**src/rtl/complex_fir_controller.sv**
```systemverilog
// Sequencer between a sample source and a complex FIR plus its coefficient
// setup block. It requests the coefficient load, then streams a handshaked
// burst into the FIR. After the burst it appends LENGTH-1 zero samples for the
// full convolution, waits out the FIR latency and marks the valid FIR output
// cycles.
module complex_fir_controller #(
  parameter int LENGTH        = 12,
  parameter int DATA_WIDTH    = 8,
  parameter int COEFF_TIMEOUT = 64,
  parameter int FIR_LATENCY   = 1
) (
  input  logic                         clock,
  input  logic                         resetN,
  input  logic                         start,
  input  logic                         inValid,
  input  logic signed [DATA_WIDTH-1:0] inRe,
  input  logic signed [DATA_WIDTH-1:0] inIm,
  input  logic                         inLast,
  output logic                         inReady,
  input  logic                         coeffSetFlag,
  output logic                         loadCoefficients,
  output logic                         loadDataFlag,
  output logic                         stopDataLoadFlag,
  output logic signed [DATA_WIDTH-1:0] firDataRe,
  output logic signed [DATA_WIDTH-1:0] firDataIm,
  output logic                         outValid,
  output logic                         busy,
  output logic                         done,
  output logic                         error
);

  localparam int TMO_W = $clog2(COEFF_TIMEOUT) + 1;
  localparam int PAD_W = $clog2(LENGTH - 1) + 1;
  localparam int FLS_W = $clog2(FIR_LATENCY + 1) + 1;

  typedef enum logic [2:0] {
    S_IDLE,
    S_LOAD_COEFF,
    S_STREAM,
    S_PAD,
    S_FLUSH
  } state_t;

  state_t r_state;
  state_t w_next_state;

  // Registered outputs and their next values.
  logic                         r_in_ready,  w_in_ready;
  logic                         r_load_coef, w_load_coef;
  logic                         r_load_data, w_load_data;
  logic                         r_stop,      w_stop;
  logic signed [DATA_WIDTH-1:0] r_fir_re,    w_fir_re;
  logic signed [DATA_WIDTH-1:0] r_fir_im,    w_fir_im;
  logic                         r_busy,      w_busy;
  logic                         r_done,      w_done;
  logic                         r_error,     w_error;

  // Internal counters.
  logic [TMO_W-1:0] r_tmo_cnt, w_tmo_cnt;
  logic [PAD_W-1:0] r_pad_cnt, w_pad_cnt;
  logic [FLS_W-1:0] r_fls_cnt, w_fls_cnt;
  logic [15:0]      r_smp_cnt, w_smp_cnt;

  logic [FIR_LATENCY-1:0] r_vpipe;
  logic                   w_accept;
  logic                   w_consume;

  assign w_accept  = inValid & r_in_ready;
  assign w_consume = r_load_data & ~r_stop;

  // State register.
  // NOTE: sequential state uses non-blocking assignments so every register
  // samples pre-edge values, independent of block ordering.
  always_ff @(posedge clock or negedge resetN) begin
    if (!resetN) r_state <= S_IDLE;
    else         r_state <= w_next_state;
  end

  // Next state plus next value of every registered output and counter.
  always_comb begin
    // NOTE: every signal gets a default first so no path through the case
    // leaves one unassigned (which would infer a latch).
    w_next_state = r_state;
    w_in_ready   = 1'b0;
    w_load_coef  = 1'b0;
    w_load_data  = 1'b0;
    w_stop       = 1'b0;
    w_fir_re     = r_fir_re;
    w_fir_im     = r_fir_im;
    w_done       = 1'b0;
    w_error      = r_error;
    w_tmo_cnt    = r_tmo_cnt;
    w_pad_cnt    = r_pad_cnt;
    w_fls_cnt    = r_fls_cnt;
    w_smp_cnt    = r_smp_cnt;

    unique case (r_state)
      S_IDLE: begin
        if (start) begin
          w_next_state = S_LOAD_COEFF;
          w_load_coef  = 1'b1;
          w_error      = 1'b0;
          w_tmo_cnt    = '0;
          w_smp_cnt    = '0;
        end
      end

      S_LOAD_COEFF: begin
        // The flag takes priority over a timeout in the same cycle.
        if (coeffSetFlag) begin
          w_next_state = S_STREAM;
          w_load_data  = 1'b1;
          w_in_ready   = 1'b1;
          w_stop       = 1'b1;   // no sample accepted yet, so the FIR must not shift
        end else if (r_tmo_cnt == TMO_W'(COEFF_TIMEOUT - 1)) begin
          w_next_state = S_IDLE;
          w_error      = 1'b1;
        end else begin
          w_load_coef  = 1'b1;
          w_tmo_cnt    = r_tmo_cnt + 1'b1;
        end
      end

      S_STREAM: begin
        w_load_data = 1'b1;
        if (w_accept) begin
          w_fir_re  = inRe;
          w_fir_im  = inIm;
          w_smp_cnt = (r_smp_cnt == 16'hFFFF) ? r_smp_cnt : r_smp_cnt + 1'b1;
          if (inLast) begin
            w_next_state = (LENGTH > 1) ? S_PAD : S_FLUSH;
            w_pad_cnt    = '0;
            w_fls_cnt    = '0;
          end else begin
            w_in_ready = 1'b1;
          end
        end else begin
          // A gap stalls the FIR so it does not affect the convolution.
          w_stop     = 1'b1;
          w_in_ready = 1'b1;
        end
      end

      S_PAD: begin
        // Each cycle schedules one zero sample; the last one is scheduled
        // as the state moves on to FLUSH.
        w_load_data = 1'b1;
        w_fir_re    = '0;
        w_fir_im    = '0;
        if (r_pad_cnt == PAD_W'(LENGTH - 2)) begin
          w_next_state = S_FLUSH;
          w_fls_cnt    = '0;
        end else begin
          w_pad_cnt = r_pad_cnt + 1'b1;
        end
      end

      S_FLUSH: begin
        // Hold the FIR frozen for its latency, then report completion.
        if (r_fls_cnt == FLS_W'(FIR_LATENCY)) begin
          w_next_state = S_IDLE;
          w_done       = 1'b1;
        end else begin
          w_load_data = 1'b1;
          w_stop      = 1'b1;
          w_fls_cnt   = r_fls_cnt + 1'b1;
        end
      end

      default: w_next_state = S_IDLE;
    endcase

    w_busy = (w_next_state != S_IDLE);
  end

  // Output and counter registers.
  always_ff @(posedge clock or negedge resetN) begin
    if (!resetN) begin
      r_in_ready  <= 1'b0;
      r_load_coef <= 1'b0;
      r_load_data <= 1'b0;
      r_stop      <= 1'b0;
      r_fir_re    <= '0;
      r_fir_im    <= '0;
      r_busy      <= 1'b0;
      r_done      <= 1'b0;
      r_error     <= 1'b0;
      r_tmo_cnt   <= '0;
      r_pad_cnt   <= '0;
      r_fls_cnt   <= '0;
      r_smp_cnt   <= '0;
    end else begin
      r_in_ready  <= w_in_ready;
      r_load_coef <= w_load_coef;
      r_load_data <= w_load_data;
      r_stop      <= w_stop;
      r_fir_re    <= w_fir_re;
      r_fir_im    <= w_fir_im;
      r_busy      <= w_busy;
      r_done      <= w_done;
      r_error     <= w_error;
      r_tmo_cnt   <= w_tmo_cnt;
      r_pad_cnt   <= w_pad_cnt;
      r_fls_cnt   <= w_fls_cnt;
      r_smp_cnt   <= w_smp_cnt;
    end
  end

  // Delay each FIR consume cycle by the FIR latency to mark valid outputs.
  always_ff @(posedge clock or negedge resetN) begin
    if (!resetN) begin
      r_vpipe <= '0;
    end else begin
      r_vpipe[0] <= w_consume;
      for (int i = 1; i < FIR_LATENCY; i++) r_vpipe[i] <= r_vpipe[i-1];
    end
  end

  assign inReady          = r_in_ready;
  assign loadCoefficients = r_load_coef;
  assign loadDataFlag     = r_load_data;
  assign stopDataLoadFlag = r_stop;
  assign firDataRe        = r_fir_re;
  assign firDataIm        = r_fir_im;
  assign outValid         = r_vpipe[FIR_LATENCY-1];
  assign busy             = r_busy;
  assign done             = r_done;
  assign error            = r_error;

endmodule

```
**config.mk**
```make
export PLATFORM = asap7
export DESIGN_NAME = complex_fir_controller
export DESIGN_NICKNAME = d
export VERILOG_FILES = /design/src/rtl/complex_fir_controller.sv
export SDC_FILE = /design/constraint.sdc
export NUM_CORES = 1
export LEC_CHECK = 0
export ABC_AREA = 1
export ABC_CLOCK_PERIOD_IN_PS = 190
export CELL_PAD_IN_SITES_DETAIL_PLACEMENT = 0
export CELL_PAD_IN_SITES_GLOBAL_PLACEMENT = 1
export CORE_MARGIN = 1
export CORE_UTILIZATION = 45
export CORNER = BC
export CTS_BUF_LIST = BUFx16f_ASAP7_75t_R
export CTS_CLUSTER_DIAMETER = 50
export CTS_CLUSTER_SIZE = 28
export DETAILED_ROUTE_END_ITERATION = 16
export DONT_BUFFER_PORTS = 1
export PLACE_DENSITY = 0.83
export SLEW_MARGIN = 20
export SYNTH_ARGS = -nofsm -noshare
export SYNTH_HDL_FRONTEND = slang
export SYNTH_SLANG_ARGS = --single-unit
```
**constraint.sdc**
```tcl
# times in ps, capacitances in fF
create_clock -name clock -period 190 [get_ports clock]
set_input_delay 38 -clock clock [delete_from_list [all_inputs] [get_ports clock]]
set_output_delay 38 -clock clock [all_outputs]
set_load 0.5 [all_outputs]
```
==> flow_summary.json, run 1 <==
{
  "period_minus_slack_ps": 181,
  "clock-sinks": 41,
  "m4_length_um": 54,
  "clock-root-buffer": "BUFx16f",
  "ioPinCount": 46,
  "hp-start": "inIm[6]",
  "fillers": 358,
  "hold_path_end": "firDataIm[6]",
  "p_total_w": 0.00148,
  "drv_slew": 0,
  "gp_congestion": 0.505,
  "peakVddDrop_v": 0.00916,
  "diodes": 0,
  "vias": 1966,
  "maxSlewHeadroom": 0.598,
  "worstPathArrival_ps": 196,
  "yosys.cell_types.count": 24,
  "post-route-period-util": 0.951,
  "htree_levels": 2,
  "cts_max_path_buffers": 2,
  "grt_pass1_vias": 1785,
  "yosysWarnings": 1,
  "cts.clk_slew.worst_paths_ps": 9,
  "post_drt_wl_per_cell_um": 1.45,
  "hp-class": "in -> reg",
  "final_nets": 313,
  "finalSetupViolations": 0,
  "cpPeakStageDelay_ps": 55,
  "synthCells": 233,
  "wl_um": 513,
  "grt_overflow": 0,
  "synth_area_um2": 32.7,
  "drive_above_1_share": 0.140,
  "m2_length_um": 217,
  "ant_nets": 0,
  "critPathCaptureType": "flop",
  "fin_util": 0.551,
  "syn2layout_area_growth_pct": 19.6,
  "worstPathRequired_ps": 206,
  "cts_buffers": 5,
  "critPathBufInv": 0,
  "grt_usage": 0.0595,
  "skew_ps": 2.23,
  "die_w_um": 10.5,
  "hold_violations": 0,
  "crit_family": "simple AND/OR/NAND/NOR gates",
  "core_um2": 71.0,
  "critical_path_class": "reg -> reg",
  "synth_seq_cells": 41,
  "insertion_delay_ps": 32,
  "grt_pass1_wl_um": 849,
  "r2r-start": "r_state[2]",
  "wl_m3_um": 221,
  "cp-start-kind": "flop",
  "clock.fmax_mhz": 5540,
  "initialDrtViolationCount": 37,
  "viasPerCell": 5.55,
  "slowest_stage": "DFFASRHQNx1",
  "syn_area_per_cell_um2": 0.140,
  "power_density_mw_per_mm2": 37800,
  "port_buffers": 0,
  "fin_tns_setup_ps": 0,
  "r2r-end": "busy",
  "yosysSeqAreaShare": 0.475,
  "firstDrtPassIters": 2,
  "dpl_cell_area_um2": 37.3,
  "cts_tree": "done",
  "status": "completed",
  "dieHeight_um": 10.5,
  "initial_core_util": 0.461,
  "die_area_um2": 111,
  "grt_setup_unrepaired": "no",
  "num_rows": 31,
  "grt_max_degree": 42,
  "r2r_slack_ps": 9,
  "path_cells": "NAND2x2 > NOR2x1 > NAND2x1 > NAND2x1 > NOR2x1 > NAND3x1",
  "min_path_cells": 2,
  "cp_max_fo": 6,
  "final_area_um2": 39.1,
  "reg2reg_depth": 6,
  "drc": 0,
  "maxCapViolCount": 0,
  "leakage_nw": 17.5,
  "worst_pin_slew_ps": 129,
  "dp_hpwl_um": 401
}
-- flip-flops by register name, indices dropped and copies added (netlist names) --
signal and count:
busy 1, loadDataFlag 1, inReady 1, r_fls_cnt 2
firDataIm 8, r_pad_cnt 5, stopDataLoadFlag 1, r_tmo_cnt 7
done 1, loadCoefficients 1, outValid 1, error 1
r_state 3, firDataRe 8
-- worst max path at each step --
stage                     slack (ps)          from  cells past startpoint            to
final                              9    r_state[2]                      6          busy
after global routing               2    r_state[2]                      6          busy
after CTS                         10    r_state[2]                      6          busy
after detailed placement          12    r_state[2]                      6          busy
after global placement            17  r_tmo_cnt[2]                      7  r_tmo_cnt[4]
after floorplan                    1    r_state[1]                      7  firDataIm[0]
-- routing by layer --
layer / vias to the layer above / track usage / part of all wire
M7: - / 0 / 0
M6: 0 / 0 / 0
M5: 0 / 0.0195 / 0.039
M4: 23 / 0.0265 / 0.11
M3: 104 / 0.103 / 0.43
M2: 1054 / 0.147 / 0.42
M1: 785 / - / -
-- logic make-up (layout without fill, tap and decap cells) --
| kind of cell | Yosys count | count (layout) | synth area share |
|---|---|---|---|
| flops | 41 | 41 | 0.475 |
| simple gates | 81 | 81 | 0.260 |
| other cells | 1 | 41 | 0.00134 |
| buf+inv | 67 | 86 | 0.0958 |
| compound gates | 40 | 40 | 0.153 |
| xor+xnor | 3 | 3 | 0.0147 |
-- layout by cell type (no fill, tap or decap), drive strengths merged --
cell,count
AO21,5
OAI21,6
NAND3,11
NAND2,35
XOR2,3
OA21,2
AND3,2
DFFASRHQN,41
NOR2,21
AND2,5
BUF,20
AND4,1
OR4,2
AOI21,9
OR2,1
NOR3,3
OAI22,18
TIEHI,41
INV,66
-- report_power, final --
part	switching, W	internal [W]	total [W]
logic	0.000410	0.000227	0.000637
clock network	0.000131	0.000245	0.000376
registers	0.0000747	0.000390	0.000465
total	0.000616	0.000861	0.00148
-- synth_stat cells --
cell / n / area share
BUFx3: 3 / 0.0080
DFFASRHQNx1: 41 / 0.48
OR2x2: 1 / 0.0027
NAND3x1: 11 / 0.054
AO21x1: 5 / 0.013
OAI21x1: 6 / 0.021
NOR3x1: 3 / 0.015
AND4x1: 1 / 0.0031
AOI21x1: 9 / 0.032
AND3x1: 2 / 0.0053
OR4x1: 2 / 0.0062
OAI22x1: 18 / 0.080
NOR2x1: 18 / 0.048
XOR2x2: 3 / 0.015
NOR2x2: 3 / 0.013
TIEHIx1: 1 / 0.0013
OA21x2: 2 / 0.0062
NAND2x2: 3 / 0.013
INVx3: 1 / 0.0022
NAND2x1: 32 / 0.086
INVx1: 61 / 0.082
AND2x2: 5 / 0.013
INVx2: 1 / 0.0018
BUFx2: 1 / 0.0022
-- stage by stage --
stage / setup slack, ps / instances / hold slack, ps
floorplan: 1.40 / 273 / 21.1
global placement: 16.8 / 345 / 22.0
detailed placement: 12.4 / 345 / 22.1
CTS: 9.54 / 354 / 6.17
global route: 1.60 / 354 / 5.81
finish: 9.39 / 354 / 5.89
-- worst reg2reg max path: stages (launching register included) --
cell and delay (ps):
DFFASRHQNx1 55, NAND2x2 21, NOR2x1 24, NAND2x1 18
NAND2x1 17, NOR2x1 14, NAND3x1 16
-- repair_timing --
action,4_1_cts,5_1_grt
hold buffers,1,0
setup buffers,0,0
gates resized for setup,0,0
endpoints found under the hold margin,41,0
-- final cells by class --
type	count	area (um2)	area share
Sequential cell	41	15.5	0.397
Multi-Input combinational cell	124	14.0	0.358
Tap cell	62	1.81	0.0462
Clock inverter	3	0.175	0.00447
Tie cell	41	1.79	0.0458
Clock buffer	5	1.60	0.0410
Inverter	63	2.80	0.0715
Timing Repair Buffer	15	1.41	0.0361
No activity file was read; power rests on OpenSTA's default activity.
==> run 2: changes to the inputs <==
Settings changed: ABC_CLOCK_PERIOD_IN_PS 190 to 180, PLACE_DENSITY 0.83 to 0.8, TNS_END_PERCENT set to 1.
Clock period 190 ps to 180 ps, I/O delays scaled along.
==> run 2 against run 1 <==
Against the previous run: maximum frequency rose by 2.2%; combinational power rose by 20%; worst hold slack got worse by 2.7 ps.
==> flow_summary.json, run 2 (synthesis gave the netlist of run 1 again) <==
{
  "post-place-cells": 351,
  "cp_max_fo": 9,
  "fin_tns_setup_ps": 0,
  "hold_violations": 0,
  "critical_path_class": "reg -> reg",
  "syn2layout_area_growth_pct": 23.3,
  "viasPerCell": 5.69,
  "num_rows": 31,
  "initial_core_util": 0.461,
  "timing.final.ws_setup_ps": 3.20,
  "holdWs_ps": 3.23,
  "vias": 2064,
  "leakage_nw": 18.6,
  "grt_usage": 0.0613,
  "r2r_slack_ps": 3,
  "worstPathArrival_ps": 193,
  "clock-root-buffer": "BUFx16f",
  "worstPathRequired_ps": 197,
  "dieHeight_um": 10.5,
  "drive_above_1_share": 0.176,
  "cts_max_path_buffers": 2,
  "hold_path_end": "firDataRe[5]",
  "finalSetupViolations": 0,
  "dp_hpwl_um": 406,
  "ant_nets": 0,
  "p_int_w": 0.000967,
  "insertion_delay_ps": 31,
  "clock.fmax_mhz": 5660,
  "ioPinCount": 46,
  "fin_util": 0.569,
  "skew_ps": 2.26,
  "gp_congestion": 0.499,
  "combPwrFrac": 0.466,
  "r2r-start": "r_state[2]",
  "grt_overflow": 0,
  "peakVddDrop_v": 0.0131,
  "initialDrtViolationCount": 46,
  "diodes": 0,
  "power.share.sequential": 0.293,
  "cts_tree": "done",
  "clock-sinks": 41,
  "final_nets": 323,
  "critPathCaptureType": "flop",
  "min_path_cells": 2,
  "hp-class": "in -> reg",
  "core_um2": 71.0,
  "power.switching_w": 0.000675,
  "reg2reg_depth": 6,
  "die_w_um": 10.5,
  "htree_levels": 2,
  "dp_slack_ps": 4.81,
  "clkPwrFrac": 0.241,
  "grt_setup_unrepaired": "yes",
  "cts_buffers": 5,
  "post_drt_wl_per_cell_um": 1.46,
  "final_cell_mix": "INVx1 (61), DFFASRHQNx1 (41), TIEHIx1 (41)",
  "drv_slew": 0,
  "grt_pass1_vias": 1938,
  "cp-start-kind": "flop",
  "port_buffers": 0,
  "period_minus_slack_ps": 177,
  "post-route-period-util": 0.982,
  "swShare": 0.411,
  "maxSlewHeadroom": 0.590,
  "worst_pin_slew_ps": 131,
  "cts.clk_slew.worst_paths_ps": 9,
  "hp-start": "inRe[5]",
  "status": "completed",
  "power_density_mw_per_mm2": 40700,
  "die_area_um2": 111,
  "grt_pass1_wl_um": 882,
  "layoutNonFillerInstCount": 363,
  "drc": 0,
  "r2r-end": "r_tmo_cnt[5]",
  "mostFrequentLayoutCell": "INVx1",
  "wl_um": 530,
  "firstDrtPassIters": 2,
  "maxCapViolCount": 0,
  "grt_max_degree": 42
}
## run 2: cell count changes in the layout (fill, tap and decap cells not counted)
| cell | previous run | this run |
|---|---|---|
| BUFx6f | 2 | 4 |
| INVx1 | 62 | 61 |
| NOR3x1 | 3 | 1 |
| NOR3x2 | 0 | 2 |
| BUFx3 | 12 | 20 |
## run 2: critical path: stages (launching register included)
cell and delay [ps]:
DFFASRHQNx1 55, NAND2x2 31, BUFx6f 18, AOI21x1 10, NAND2x2 25, NOR2x1 13, NOR2x1 8
## run 2: cell type report
| cell class | count | area (um2) |
|---|---|---|
| fill | 382 | 30.6 |
| sequential | 41 | 15.5 |
| multi-input combinational | 124 | 14.3 |
| inverter | 63 | 2.80 |
| timing repair buffer | 25 | 2.41 |
| tap | 62 | 1.81 |
| tie | 41 | 1.79 |
| clock buffer | 5 | 1.60 |
| clock inverter | 2 | 0.131 |
## run 2: stage by stage
| stage | area [um2] | power [W] |
|---|---|---|
| after global routing | 40.3 | 0.00170 |
| after CTS | 39.7 | 0.00161 |
| after detailed placement | 37.9 | 0.00120 |
| after global placement | 37.9 | 0.00120 |
| final | 40.3 | 0.00164 |
| after floorplan | 34.5 | 0.00105 |
## run 2: power by group through the flow
stage | Clock, W | Combinational [W] | Sequential [W]
after floorplan | 0 | 0.000558 | 0.000496
after global placement | 0 | 0.000712 | 0.000485
after detailed placement | 0 | 0.000715 | 0.000487
after CTS | 0.000401 | 0.000724 | 0.000483
after global routing | 0.000410 | 0.000804 | 0.000488
final | 0.000396 | 0.000765 | 0.000482
## run 2: metal layers
| metal | part of all wire | vias up | global-route usage | wire (um) |
|---|---|---|---|---|
| M1 | - | 802 | - | - |
| M2 | 0.42 | 1130 | 0.148 | 222 |
| M3 | 0.42 | 110 | 0.106 | 225 |
| M4 | 0.11 | 22 | 0.0257 | 60 |
| M5 | 0.042 | 0 | 0.0233 | 22 |
| M6 | 0 | 0 | 0 | 0 |
| M7 | 0 | - | 0 | 0 |
## run 2: worst max-delay path by stage
stage                 startpoint           end  slack, ps  cells after the start
floorplan           r_tmo_cnt[0]          busy         -5                      6
global placement      r_state[2]         error          7                      6
detailed placement    r_state[2]         error          5                      6
CTS                   r_state[2]         error          3                      6
global route          r_state[2]          busy         -3                      6
finish                r_state[2]  r_tmo_cnt[5]          3                      6
## run 2: repair_timing
item                                    in CTS  in global routing
endpoints found under the hold margin       41                  0
hold buffers                                 1                  0
gates resized for setup                      0                  2
endpoints found under the setup margin       0                  7
setup buffers                                0                  4
==> run 3: changes to the inputs <==
Settings changed: MAX_ROUTING_LAYER set to M5.
==> run 3 against run 2 <==
Against the previous run: maximum frequency rose by 1.1%; via count rose by 0.78%; highest routed layer unchanged; first-iteration DRC count fell by 35%; clock-buffer cell count did not move; largest power group unchanged; routed wire length rose by 1.9%.
==> flow_summary.json, run 3 (synthesis gave the netlist of run 1 again) <==
{
  "status": "completed",
  "insertion_delay_ps": 31,
  "final_cell_mix": "INVx1 (61), DFFASRHQNx1 (41), TIEHIx1 (41)",
  "dieHeight_um": 10.5,
  "post_drt_wl_per_cell_um": 1.49,
  "r2r-start": "r_state[2]",
  "cts_tree": "done",
  "cpPeakStageDelay_ps": 56,
  "wl_um": 540,
  "ff_latch_area_um2": 15.5,
  "slowest_stage": "DFFASRHQNx1",
  "cp-start-kind": "flop",
  "post-route-period-util": 0.972,
  "ant_nets": 0,
  "drv_slew": 0,
  "holdWs_ps": 4.13,
  "hold_violations": 0,
  "maxCapViolCount": 0,
  "core_um2": 71.0,
  "worstPathRequired_ps": 196,
  "grt_pass1_wl_um": 926,
  "r2r_slack_ps": 5,
  "leakage_nw": 18.6,
  "clock-sinks": 41,
  "power_density_mw_per_mm2": 40700,
  "ioPinCount": 46,
  "crit_start": "r_state[2]",
  "period_minus_slack_ps": 175,
  "cts_buffers": 5,
  "viasPerCell": 5.73,
  "diodes": 0,
  "skew_ps": 2.08,
  "critPathCaptureType": "flop",
  "mostFrequentLayoutCell": "INVx1",
  "path_cells": "NAND2x1 > NOR2x1 > NAND2x1 > NAND2x1 > BUFx6f > OAI22x1",
  "final_area_um2": 40.3,
  "clock.fmax_mhz": 5720,
  "worstPathArrival_ps": 191,
  "fin_tns_setup_ps": 0,
  "r2r-end": "r_pad_cnt[4]",
  "critPathBufInv": 1,
  "grt_max_degree": 42,
  "cp_max_fo": 4,
  "dp_hpwl_um": 414,
  "multi_input_area_um2": 14.3,
  "peakVddDrop_v": 0.0132,
  "num_rows": 31,
  "crit_path_end": "r_pad_cnt[4]",
  "initial_core_util": 0.461,
  "die_area_um2": 111,
  "hp-class": "in -> reg",
  "cts.clk_slew.worst_paths_ps": 9,
  "port_buffers": 0,
  "crit_family": "simple AND/OR/NAND/NOR gates",
  "maxSlewHeadroom": 0.588,
  "clock-root-buffer": "BUFx16f",
  "dpl_cell_area_um2": 37.9,
  "die_w_um": 10.5,
  "grt_overflow": 0,
  "final_nets": 322,
  "fillers": 377,
  "critPathMostFrequentCell": "NAND2x1",
  "drive_above_1_share": 0.176,
  "critical_path_class": "reg -> reg",
  "grt_setup_unrepaired": "yes",
  "htree_levels": 2,
  "cts_max_path_buffers": 2,
  "finalSetupViolations": 0,
  "grt_pass1_vias": 1943,
  "worst_pin_slew_ps": 132,
  "vias": 2080,
  "syn2layout_area_growth_pct": 23.2,
  "initialDrtViolationCount": 30,
  "drc": 0,
  "worstSetupPathDepth": 6,
  "grt_usage": 0.0828,
  "firstDrtPassIters": 2,
  "gp_congestion": 0.549,
  "reg2reg_depth": 6
}
[run 3: cell types whose count changed in the layout (fill, tap and decap cells not counted), sizes merged]
| cell | delta |
|---|---|
| INV | +1 |
| BUF | -1 |
[run 3: worst min-delay path by stage]
stage | slack (ps) | cells past startpoint | startpoint | endpoint
global route | 3 | 2 | inIm[4] | firDataIm[4]
global placement | 20 | 0 | resetN | firDataRe[5]
floorplan | 19 | 0 | resetN | busy
CTS | 4 | 2 | inIm[4] | firDataIm[4]
finish | 4 | 2 | inRe[5] | firDataRe[5]
detailed placement | 20 | 0 | resetN | firDataRe[3]
[run 3: through the flow]
stage	total power [W]	instances	setup slack, ps	utilization
2_1_floorplan	0.00105	273	-5.16	-
3_3_place_gp	0.00120	351	7.10	0.534
3_5_place_dp	0.00120	351	3.27	0.534
4_1_cts	0.00162	360	1.79	0.560
5_1_grt	0.00170	363	-2.38	0.568
6_report	0.00164	363	5.12	0.568
[run 3: final cells by class]
type	count	share of cell area
sequential	41	0.386
multi-input combinational	124	0.354
inverter	63	0.0694
timing repair buffer	24	0.0568
tap	62	0.0448
tie	41	0.0445
clock buffer	5	0.0398
clock inverter	3	0.00542
[run 3: what timing repair did]
item | in CTS | in global routing
endpoints found under the setup margin | 0 | 7
endpoints found under the hold margin | 41 | 0
resized for setup | 0 | 3
hold buffers | 1 | 0
setup buffers | 0 | 3
[run 3: metal layers]
layer  GRT usage  routed length (um)  up-vias
M6             -                   0        0
M2         0.158                 228     1162
M7             -                   0        -
M4        0.0231                  55       22
M3         0.113                 235       95
M1             -                   -      801
M5        0.0195                  20        0
[run 3: power breakdown]
part           leakage (nW)  switching [W]  internal, W
sequential             4.33      0.0000710     0.000411
combinational          12.5       0.000467     0.000286
clock                  1.78       0.000147     0.000261
